===== config.mk =====
export PLATFORM = ihp-sg13g2
export DESIGN_NAME = seg_display
export DESIGN_NICKNAME = d
export VERILOG_FILES = /design/src/rtl/seg_pkg.sv /design/src/rtl/seg7_decode.sv /design/src/rtl/seg_display.sv
export SDC_FILE = /design/constraint.sdc
export NUM_CORES = 1
export LEC_CHECK = 0
export BUFFER_PORTS_ARGS = -buffer_cell sg13g2_buf_2
export CAP_MARGIN = 0
export CORE_AREA = 20 20 83 86
export DETAILED_ROUTE_END_ITERATION = 8
export DIE_AREA = 0 0 103 106
export PLACE_DENSITY = 0.44
export RECOVER_POWER = 50
export SYNTH_ARGS = -nofsm -noshare
export SYNTH_HDL_FRONTEND = slang
export SYNTH_SLANG_ARGS = --single-unit

===== constraint.sdc =====
create_clock -name clk -period 1.1 [get_ports clk]
set_clock_uncertainty 0.2 [all_clocks]
set_input_delay 0.055 -clock clk [delete_from_list [all_inputs] [get_ports clk]]
set_output_delay 0.055 -clock clk [all_outputs]
set_load 0.02 [all_outputs]

===== src/rtl/seg_pkg.sv =====
// Shared constants for the lock display segment path: blank code, the
// off pattern and the active-high gfedcba digit table.
package seg_pkg;

  localparam logic [4:0] SEG_BLANK_CODE = 5'd10;
  localparam logic [6:0] SEG_OFF        = 7'h00;

  // Indexed by digit value; entry 0 is the least significant slice.
  localparam logic [9:0][6:0] SEG_DIGITS = {
    7'h6F, 7'h7F, 7'h07, 7'h7D, 7'h6D,
    7'h66, 7'h4F, 7'h5B, 7'h06, 7'h3F
  };

  localparam logic [6:0] SEG_ZERO = SEG_DIGITS[0];

endpackage


===== src/rtl/seg7_decode.sv =====
// Combinational 7-segment decoder: 5-bit code to active-high gfedcba pattern.
// Codes 10..31 all map to the blank pattern.
module seg7_decode
  import seg_pkg::*;
(
  input  logic [4:0] num,
  output logic [6:0] pattern
);

  always_comb begin
    pattern = SEG_OFF;
    if (num < SEG_BLANK_CODE) begin
      pattern = SEG_DIGITS[num[3:0]];
    end
  end

endmodule


===== src/rtl/seg_display.sv =====
// Registered 7-segment driver for one scanned digit; reset shows "0".
// Polarity is applied after decode so the table stays active-high.
module seg_display
  import seg_pkg::*;
#(
  parameter bit ACTIVE_LOW = 1'b1
) (
  input  logic       clk,
  input  logic       rst,
  input  logic [4:0] num,
  output logic [6:0] led
);

  localparam logic [6:0] POLARITY = ACTIVE_LOW ? 7'h7F : 7'h00;

  logic [6:0] pattern;

  seg7_decode u_decode (
    .num     (num),
    .pattern (pattern)
  );

  always_ff @(posedge clk or posedge rst) begin
    if (rst) begin
      led <= SEG_ZERO ^ POLARITY;
    end else begin
      led <= pattern ^ POLARITY;
    end
  end

endmodule


# --- Word level (Yosys, flattened, before mapping) ---
# Memories as Yosys holds them, arrays and structs flattened.
# Index checks and enable logic that the tools add are counted.
word_totals:
  word_cells: 7
  n_memories: 1
  inputBits: 7
  register_bits: 7
  rom_bits: 112
mem_list:
  columns: ["name", "depth", "width", "rd", "rd_ports_with_merged_regs", "wr", "line_no", "text"]
  rows:
  - ["(name not given)", 16, 7, 1, 0, 0, "seg7_decode.sv:13", "pattern = SEG_DIGITS[num[3:0]];"]
op_classes:
  n_mux: 2
  n_lt_le_gt_ge: 2
  n_bitwise: 1
op_table:
  columns: ["operator", "n"]
  rows:
  - ["7-bit 2-to-1 mux", 2]
  - ["7-bit NOT", 1]
  - ["4-bit by 5-bit less-than comparator with 1-bit output (second input constant)", 1]
  - ["5-bit by 4-bit less-than comparator with 1-bit output (second input constant)", 1]

# --- Longest topological paths before layout ---
# Gate-level depths: netlist of run 1.
depth:
  word_depth: 4
  mapped_depth: 4

# --- By module ---
# From an unflattened synthesis of run 1, not the netlist that was laid out.
hier_totals:
  hier_cells: 42
  area_unflattened_um2: 694.9
modules_own_cells:
  columns: ["mod", "cells_per_inst", "instances", "area_each_um2"]
  rows:
  - ["seg_display", 15, 1, 401.0]
  - ["seg7_decode", 27, 1, 293.9]

# --- Worst setup path before layout of run 1 ---
# No wires, ideal clock.
synth_path:
  kind: "input -> register"
  start: "in num[1]"
  end: "reg led[6]"
  required_ns: 0.779
  slack_ns: 0.253
  arrival_ns: 0.526
  path_stages: 4
  setup_time_ns: 0.121
  cell_sequence: "buf_8 -> or2_1 -> a221oi_1 -> nor2b_1"
synth_via:
  elab_chain_len: 4
  elab_cells_between_ends: 5
synth_lines:
  columns: ["item", "line_no", "text"]
  rows:
  - ["start, declared", "seg_display.sv:10", "input logic [4:0] num,"]
  - ["memory 16 x 7 bit", null, null]
  - ["7-bit 2-to-1 mux (implied by the code)", "seg7_decode.sv:13", null]
  - ["7-bit 2-to-1 mux (*)", "seg7_decode.sv:12", "if (num < SEG_BLANK_CODE) begin"]
  - ["7-bit NOT (no line) (*)", null, null]
  - ["end signal, assigned", "seg_display.sv:25", "led <= SEG_ZERO ^ POLARITY;"]
  - ["end signal, assigned", "seg_display.sv:27", "led <= pattern ^ POLARITY;"]
  - ["end, declared", "seg_display.sv:11", "output logic [6:0] led"]
# Mark *: on every way between the ends. The rest lies on a longest branch, timed or not. The select of a mux whose other input is x is not followed.

# --- Final worst setup path of run 1 ---
layout_path:
  start: "in num[3]"
  end: "reg led[6]"
# Same word-level chain as after synthesis.

==> results.json, run 1 <==
{
  "status": "complete, but fails checks",
  "violations": "hold timing",
  "die_w_um": 103,
  "worst_pin_slew_ns": 0.185,
  "grt_pass1_wl_um": 2120,
  "synth_cell_type_count": 17,
  "fin_crit_ns": 1.00,
  "netlist_area_um2": 686,
  "synth_comb_area_leader": "simple AND/OR/NAND/NOR gates",
  "dr_wl_metal4_um": 3,
  "drt_iter0_drc": 36,
  "path_clk_slew_ns": 0.04,
  "maxCapViolations": 0,
  "register_area_um2": 343,
  "dieArea_um2": 10900,
  "ys_warn_count": 1,
  "ys_top_cells_by_count": "7 x dfrbpq_1, 6 x a21oi_1, 4 x nor2_1, 4 x o21ai_1",
  "use_metal4_pct": 0,
  "layout.nets": 71,
  "top_register": "led",
  "metal3_length_um": 743,
  "cts_root_buf": "buf_2",
  "grt_pass1_vias": 364,
  "vias_per_cell": 5.32,
  "synthToLayoutAreaGrowth_pct": 25.7,
  "hold_viol": 1,
  "portBuffers": 13,
  "grt_start_max_net_pins": 9,
  "drt-metal2-wl_um": 561,
  "cts_made_buffers": 3,
  "num_vias": 335,
  "synthCells": 42,
  "yosysMostFrequentCell": "dfrbpq_1",
  "cts_setup_buffers": 0,
  "synth_xor_area_share_pct": 0,
  "synth_top_cell_area_share_pct": 50.0,
  "max-vdd-ir-drop_mv": 0.637,
  "track_usage_pct": 1.96,
  "cp_max_fo": 8,
  "drv_fanout": 0,
  "n_fill_cell": 284,
  "p_total_uw": 537,
  "die_h_um": 106,
  "overflow": 0,
  "ys_ff_latch": 7,
  "finalMaxSlewViolations": 0,
  "ys_top_cells_by_area": "dfrbpq_1 50%, a21oi_1 7.9%, buf_8 6.9%, o21ai_1 5.3%, nor2_1 4.2%",
  "dp_cells": 55,
  "syn_nets": 49,
  "cts_tree": "done",
  "grtUsagemetal2_pct": 4.51,
  "cp.arrival_ns": 0.84,
  "instances_no_fill": 63,
  "synthSimpleGateAreaFrac_pct": 18.5,
  "placementRows": 16,
  "initial_core_util_pct": 18.2,
  "multi_input_area_um2": 263,
  "drc": 0,
  "reg.largest.list": "led x7",
  "nWellTaps": 0,
  "design_area_um2": 862,
  "slew_headroom_pct": 92.6,
  "cts.htree.levels": 1,
  "ant_nets": 0,
  "antenna_found_initial": 0,
  "diodes": 0,
  "largest_reg_flops": 7,
  "power_density_nw_per_um2": 623,
  "start_kind": "primary input",
  "final_core_util_pct": 22.8,
  "required_ns": 0.93,
  "ys.flop_type": "dfrbpq_1",
  "synth.area.mux_share_pct": 2.91,
  "coreArea_um2": 3770,
  "gp_congestion": 0.492,
  "grt_busiest_layer": "Metal2",
  "hpwl_um": 1060,
  "placed_area_um2": 769,
  "fmax_mhz": 997,
  "finalSetupViolCount": 0,
  "finalCritPeriodShare_pct": 91.2,
  "clock-sinks": 7,
  "synth_compound_area_share_pct": 16.9,
  "setup.worst_path.end_class": "register",
  "leakage_nw": 182,
  "routed_wl_um": 1310,
  "first_pass_iters": 4,
  "groute.layer.metal3.usage_pct": 3.46,
  "rsz0062_at_grt": "no",
  "synth_top_area_cell": "dfrbpq_1",
  "finalSetupTns_ns": 0,
  "crit_type": "primary input to register",
  "layout-drive-gt1-share_pct": 22.2,
  "hold_class": "primary input to register",
  "syn_area_per_cell_um2": 16.3,
  "clk_path_buf_depth": 2,
  "wl_per_cell_um": 20.8,
  "pin_count": 14,
  "fin_hold_ws_ns": -0.000809,
  "ys_seq_area_share_pct": 50.0
}
metrics by stage:
step	setup slack, ns	hold slack, ns
after floorplan	0.253	-0.0424
after global placement	0.185	0.0638
after detailed placement	0.170	0.0548
after CTS	0.0954	0.00232
after global routing	0.0240	0.0108
final	0.0972	-0.000809
layout make-up:
class,count,share of cell area [%]
clock buffer,3,3.16
clock inverter,1,0.632
inverter,3,1.89
multi-input combinational,28,30.5
sequential,7,39.8
timing repair buffer,21,24.0
power by group:
| part | internal [mW] | switching, mW |
|---|---|---|
| combinational | 0.0363 | 0.0416 |
| sequential | 0.343 | 0.00205 |
| clock | 0.0565 | 0.0567 |
| total | 0.436 | 0.100 |
logic make-up after synthesis:
| logic type | count (synthesis) |
|---|---|
| and+or+nand+nor | 15 |
| AOI/OAI and AO/OA | 12 |
| DFF | 7 |
| buffers and inverters | 7 |
| muxes | 1 |
placed cells by master (no fill, tap or decap):
cell type and instances:
nand2b_1 2, inv_1 4, dfrbpq_1 7, buf_2 13
buf_1 7, or3_1 1, o21ai_1 4, or2_1 2
a221oi_1 1, a21oi_1 6, nor2_1 4, nand2_1 3
and2_1 1, dlygate4sd3_1 4, nor2b_1 2, a22oi_1 1
mux2_2 1
layer usage:
metal / share of wire (%) / vias up
Metal1: - / 185
Metal2: 43 / 148
Metal3: 57 / 2
Metal4: 0.23 / 0
Metal5: 0 / -
final timing paths:
| path | from | to | slack, ns | depth (start not counted) |
|---|---|---|---|---|
| worst max-delay path | num[3] | led[6] | 0.1 | 4 |
| worst min-delay path | num[2] | led[5] | -0.0008 | 4 |
| max in group asynchronous | rst | led[3] | 0.62 | 2 |
| min in group asynchronous | rst | led[0] | 0.05 | 2 |
critical path: stages:
cell and delay [ns]:
dlygate4sd3_1 0.36, buf_2 0.11, a221oi_1 0.18, nor2b_1 0.13
timing repair:
| item | CTS | global route |
|---|---|---|
| hold buffers | 3 | 1 |
| hold endpoints to repair | 7 | 1 |
| gates resized for setup | 0 | 0 |
Note: power is estimated with default switching activity, not from simulation.
==> run 2: changes to the inputs <==
- clock period: 1.1 -> 1.2 ns (I/O delays scaled with it)
==> run 2 against run 1 <==
The run now ends clean. Sequential power decreased by 8.1%. Sequential share of layout area stayed put. Largest power group unchanged. Sequential cell count did not move. Power down 8.7%. Die area unchanged. Clock power down 9.7%. Non-clock buffer count is the same. Count of clock-buffer cells in the layout unchanged. Combinational power is 8.6% lower. Critical path type unchanged. Largest cell class unchanged. First-iteration DRC count up 50%. Setup slack got worse by 0.041 ns. Via count shrank 1.2%.
==> results.json, run 2 (same netlist as run 1, synthesis figures left out) <==
{
  "fmax_mhz": 874,
  "grt_pass1_vias": 328,
  "hold_viol": 0,
  "multi_input_area_um2": 263,
  "die_w_um": 103,
  "required_ns": 1.03,
  "initial_core_util_pct": 18.2,
  "slew_headroom_pct": 92.7,
  "cts.htree.levels": 1,
  "routed_wl_um": 1260,
  "antenna_found_initial": 0,
  "leakage_nw": 185,
  "drc": 0,
  "cts_tree": "done",
  "setup.worst_path.end_class": "register",
  "drt_iter0_drc": 54,
  "cp_max_fo": 5,
  "finalMaxSlewViolations": 0,
  "layout.nets": 71,
  "path_clk_slew_ns": 0.04,
  "largest_reg_flops": 7,
  "ant_nets": 0,
  "portBuffers": 13,
  "num_vias": 331,
  "critPathBufInv": 2,
  "n_fill_cell": 271,
  "crit_slowest_cell": "dlygate4sd3_1",
  "diodes": 0,
  "worst_pin_slew_ns": 0.184,
  "placed_area_um2": 769,
  "track_usage_pct": 1.74,
  "first_pass_iters": 2,
  "register_area_um2": 343,
  "cp.arrival_ns": 0.97,
  "path_depth": 5,
  "final_cell_mix": "13 x buf_2, 7 x dfrbpq_1, 7 x buf_1",
  "die_h_um": 106,
  "top_register": "led",
  "fin_crit_ns": 1.14,
  "crit_end": "led[6]",
  "maxCapViolations": 0,
  "status": "finished, final reports clean",
  "placementRows": 16,
  "cts_resized": 0,
  "p_total_uw": 490,
  "pin_count": 14,
  "power_density_nw_per_um2": 568,
  "coreArea_um2": 3770,
  "dp_cells": 55,
  "cp-startpoint": "num[1]",
  "synthToLayoutAreaGrowth_pct": 25.7,
  "reg.largest.list": "led x7",
  "grt_start_max_net_pins": 9,
  "start_kind": "primary input",
  "finalSetupViolCount": 0,
  "layout-drive-gt1-share_pct": 22.2,
  "hpwl_um": 996,
  "critPathMaxStageDelay_ns": 0.36,
  "crit_chain": "dlygate4sd3_1 -> buf_2 -> or2_1 -> a221oi_1 -> nor2b_1",
  "clk_path_buf_depth": 2,
  "wl_per_cell_um": 20.0,
  "overflow": 0,
  "finalSetupTns_ns": 0,
  "cts_setup_buffers": 0,
  "rsz0062_at_grt": "no",
  "cts_made_buffers": 3,
  "nWellTaps": 0,
  "gp_congestion": 0.492,
  "finalCritPeriodShare_pct": 95.4,
  "final_core_util_pct": 22.8,
  "final_common_cell": "buf_2",
  "max-vdd-ir-drop_mv": 0.666,
  "critPathTopFamily": "buffers and inverters",
  "crit_type": "primary input to register",
  "cts_root_buf": "buf_2",
  "vias_per_cell": 5.25,
  "hold_class": "primary input to register",
  "design_area_um2": 862,
  "clock-sinks": 7,
  "drv_fanout": 0,
  "dieArea_um2": 10900,
  "grt_pass1_wl_um": 1970,
  "instances_no_fill": 63
}
==> run 2: cell counts in the layout (fill, tap and decap cells not counted) <==
No cell type changed its count.
==> run 2: layout make-up <==
| type | instances | area share, % |
|---|---|---|
| clock buffers | 3 | 3.16 |
| repair buffers | 21 | 24.0 |
| flip-flops and latches | 7 | 39.8 |
| inverters | 3 | 1.89 |
| clock inverters | 1 | 0.632 |
| multi-input cells | 28 | 30.5 |
==> run 2: what timing repair did <==
action,in CTS,in global routing
endpoints found under the hold margin,7,0
hold buffers,4,0
setup endpoints to repair,0,0
==> run 2: per-layer routing <==
metal,wire length (um),up-vias,GRT usage [%]
Metal1,-,185,-
Metal2,497,144,3.86
Metal3,758,2,3.19
Metal4,5,0,0
Metal5,0,-,0
==> run 2: worst min-delay path by stage <==
stage	start	endpoint	cells after the start
after floorplan	num[4]	led[5]	2
after global placement	num[1]	led[3]	2
after detailed placement	num[1]	led[3]	2
after CTS	num[2]	led[4]	3
after global routing	num[2]	led[0]	4
final	num[2]	led[5]	4
==> run 2: power breakdown <==
group / total (mW) / internal, mW / switching, mW
Clock: 0.102 / 0.0517 / 0.0501
Sequential: 0.317 / 0.315 / 0.00185
Combinational: 0.0712 / 0.0332 / 0.0379
Total: 0.490 / 0.400 / 0.0898
==> run 2: stage by stage <==
| step | hold WS (ns) | setup WS, ns |
|---|---|---|
| 2_1_floorplan | -0.0374 | 0.348 |
| 3_3_place_gp | 0.0587 | 0.285 |
| 3_5_place_dp | 0.0627 | 0.285 |
| 4_1_cts | 0.0121 | 0.0669 |
| 5_1_grt | 0.0257 | 0.00224 |
| 6_report | 0.0162 | 0.0557 |
==> run 3: changes to the inputs <==
- CELL_PAD_IN_SITES_DETAIL_PLACEMENT: not set -> 1
- CELL_PAD_IN_SITES_GLOBAL_PLACEMENT: not set -> 1
- PLACE_DENSITY: 0.44 -> 0.52
==> run 3 against run 2 <==
Non-clock buffer count up 2. Cell count grew 3.2%. Power is 0.41% higher. Routed wire length is 7.2% higher. Die area did not move. Sequential cell count stayed put. Global-route usage about the same. Hold slack got worse by 0.0034 ns. Maximum frequency shrank 0.74%. Clock power about the same.
==> results.json, run 3 (same netlist as run 1, synthesis figures left out) <==
{
  "final_common_cell": "buf_2",
  "placementRows": 16,
  "first_pass_iters": 2,
  "largest_reg_flops": 7,
  "start_kind": "primary input",
  "crit_type": "primary input to register",
  "layout-drive-gt1-share_pct": 21.5,
  "hold_class": "primary input to register",
  "hpwl_um": 1070,
  "path_clk_slew_ns": 0.04,
  "maxCapViolations": 0,
  "antenna_found_initial": 0,
  "layout.nets": 73,
  "reg.largest.list": "led x7",
  "cts.htree.levels": 1,
  "hold_viol": 0,
  "clock-sinks": 7,
  "required_ns": 1.03,
  "power_density_nw_per_um2": 551,
  "diodes": 0,
  "grt_start_max_net_pins": 8,
  "cp.arrival_ns": 0.98,
  "finalCritPeriodShare_pct": 96.1,
  "portBuffers": 13,
  "p_total_uw": 492,
  "p_sw_share_pct": 18.0,
  "ant_nets": 0,
  "setup.worst_path.end_class": "register",
  "drt_iter0_drc": 20,
  "vias_per_cell": 5.42,
  "cts_root_buf": "buf_2",
  "finalSetupViolCount": 0,
  "clockPowerShare_pct": 20.2,
  "p_sw_uw": 88.6,
  "place_ws_ns": 0.260,
  "grt_pass1_wl_um": 2040,
  "nWellTaps": 0,
  "fin_crit_ns": 1.15,
  "finalMaxSlewViolations": 0,
  "intPower_uw": 403,
  "wl_per_cell_um": 20.8,
  "status": "finished, final reports clean",
  "max-vdd-ir-drop_mv": 0.443,
  "drv_fanout": 0,
  "dieArea_um2": 10900,
  "initial_core_util_pct": 18.2,
  "top_register": "led",
  "die_w_um": 103,
  "clk_path_buf_depth": 2,
  "cp_max_fo": 7,
  "coreArea_um2": 3770,
  "overflow": 0,
  "comb_power_share_pct": 15.4,
  "gp_congestion": 0.507,
  "fmax_mhz": 867,
  "die_h_um": 106,
  "timing.final.ws_setup_ns": 0.0472,
  "drc": 0,
  "seqPwrFrac_pct": 64.4,
  "cts_tree": "done",
  "routed_wl_um": 1350,
  "track_usage_pct": 1.78,
  "num_vias": 352,
  "synthToLayoutAreaGrowth_pct": 30.2,
  "leakage_nw": 178,
  "cts_made_buffers": 3,
  "worst_pin_slew_ns": 0.174,
  "final_cell_mix": "13 x buf_2, 7 x dfrbpq_1, 7 x buf_1",
  "slew_headroom_pct": 93.0,
  "pin_count": 14,
  "grt_pass1_vias": 383
}
## run 3: critical path, cell delays in order
cell and delay (ns):
dlygate4sd3_1 0.36, buf_2 0.10, or2_1 0.14, a221oi_1 0.18, buf_1 0.11, o21ai_1 0.04
## run 3: final cells by class
class | instances | area, um2
multi-input combinational | 28 | 263
inverter | 3 | 16.3
clock inverter | 1 | 5.44
clock buffer | 3 | 27.2
sequential | 7 | 343
fill | 290 | 2880
timing repair buffer | 23 | 238
## run 3: path summary, 6_finish.rpt
path	from	endpoint	slack, ns	cells past startpoint
min in group asynchronous	rst	led[1]	0.05	2
max	num[1]	led[3]	0.05	6
max in group asynchronous	rst	led[5]	0.73	2
min	num[3]	led[3]	0.01	4
## run 3: what timing repair did
| item | in CTS | in global routing |
|---|---|---|
| hold buffers | 6 | 1 |
| setup buffers | 0 | 1 |
| setup endpoints to repair | 0 | 2 |
| hold endpoints to repair | 7 | 1 |
| resized for setup | 0 | 1 |
## run 3: layer usage
layer | wire length, um | vias to the layer above | GRT usage [%]
Metal2 | 523 | 163 | 3.59
Metal3 | 828 | 0 | 3.52
Metal1 | - | 189 | -
Metal4 | 0 | 0 | 0
Metal5 | 0 | - | 0
## run 3: power groups by stage
stage	registers, mW	clock network [mW]	logic, mW
floorplan	0.328	0	0.0384
global placement	0.320	0	0.0671
detailed placement	0.320	0	0.0675
CTS	0.317	0.102	0.0793
global route	0.318	0.108	0.0831
finish	0.317	0.0992	0.0757
## run 3: per-stage QoR
step | util, % | area (um2) | hold WS (ns) | std cells | setup TNS, ns
2_1_floorplan | - | 686 | -0.0374 | 42 | 0
3_3_place_gp | 20.4 | 771 | 0.0725 | 55 | 0
3_5_place_dp | 20.4 | 771 | 0.0735 | 55 | 0
4_1_cts | 23.9 | 902 | 0.0198 | 65 | 0
5_1_grt | 23.7 | 893 | 0.0333 | 65 | -0.0256
6_report | 23.7 | 893 | 0.0128 | 65 | 0
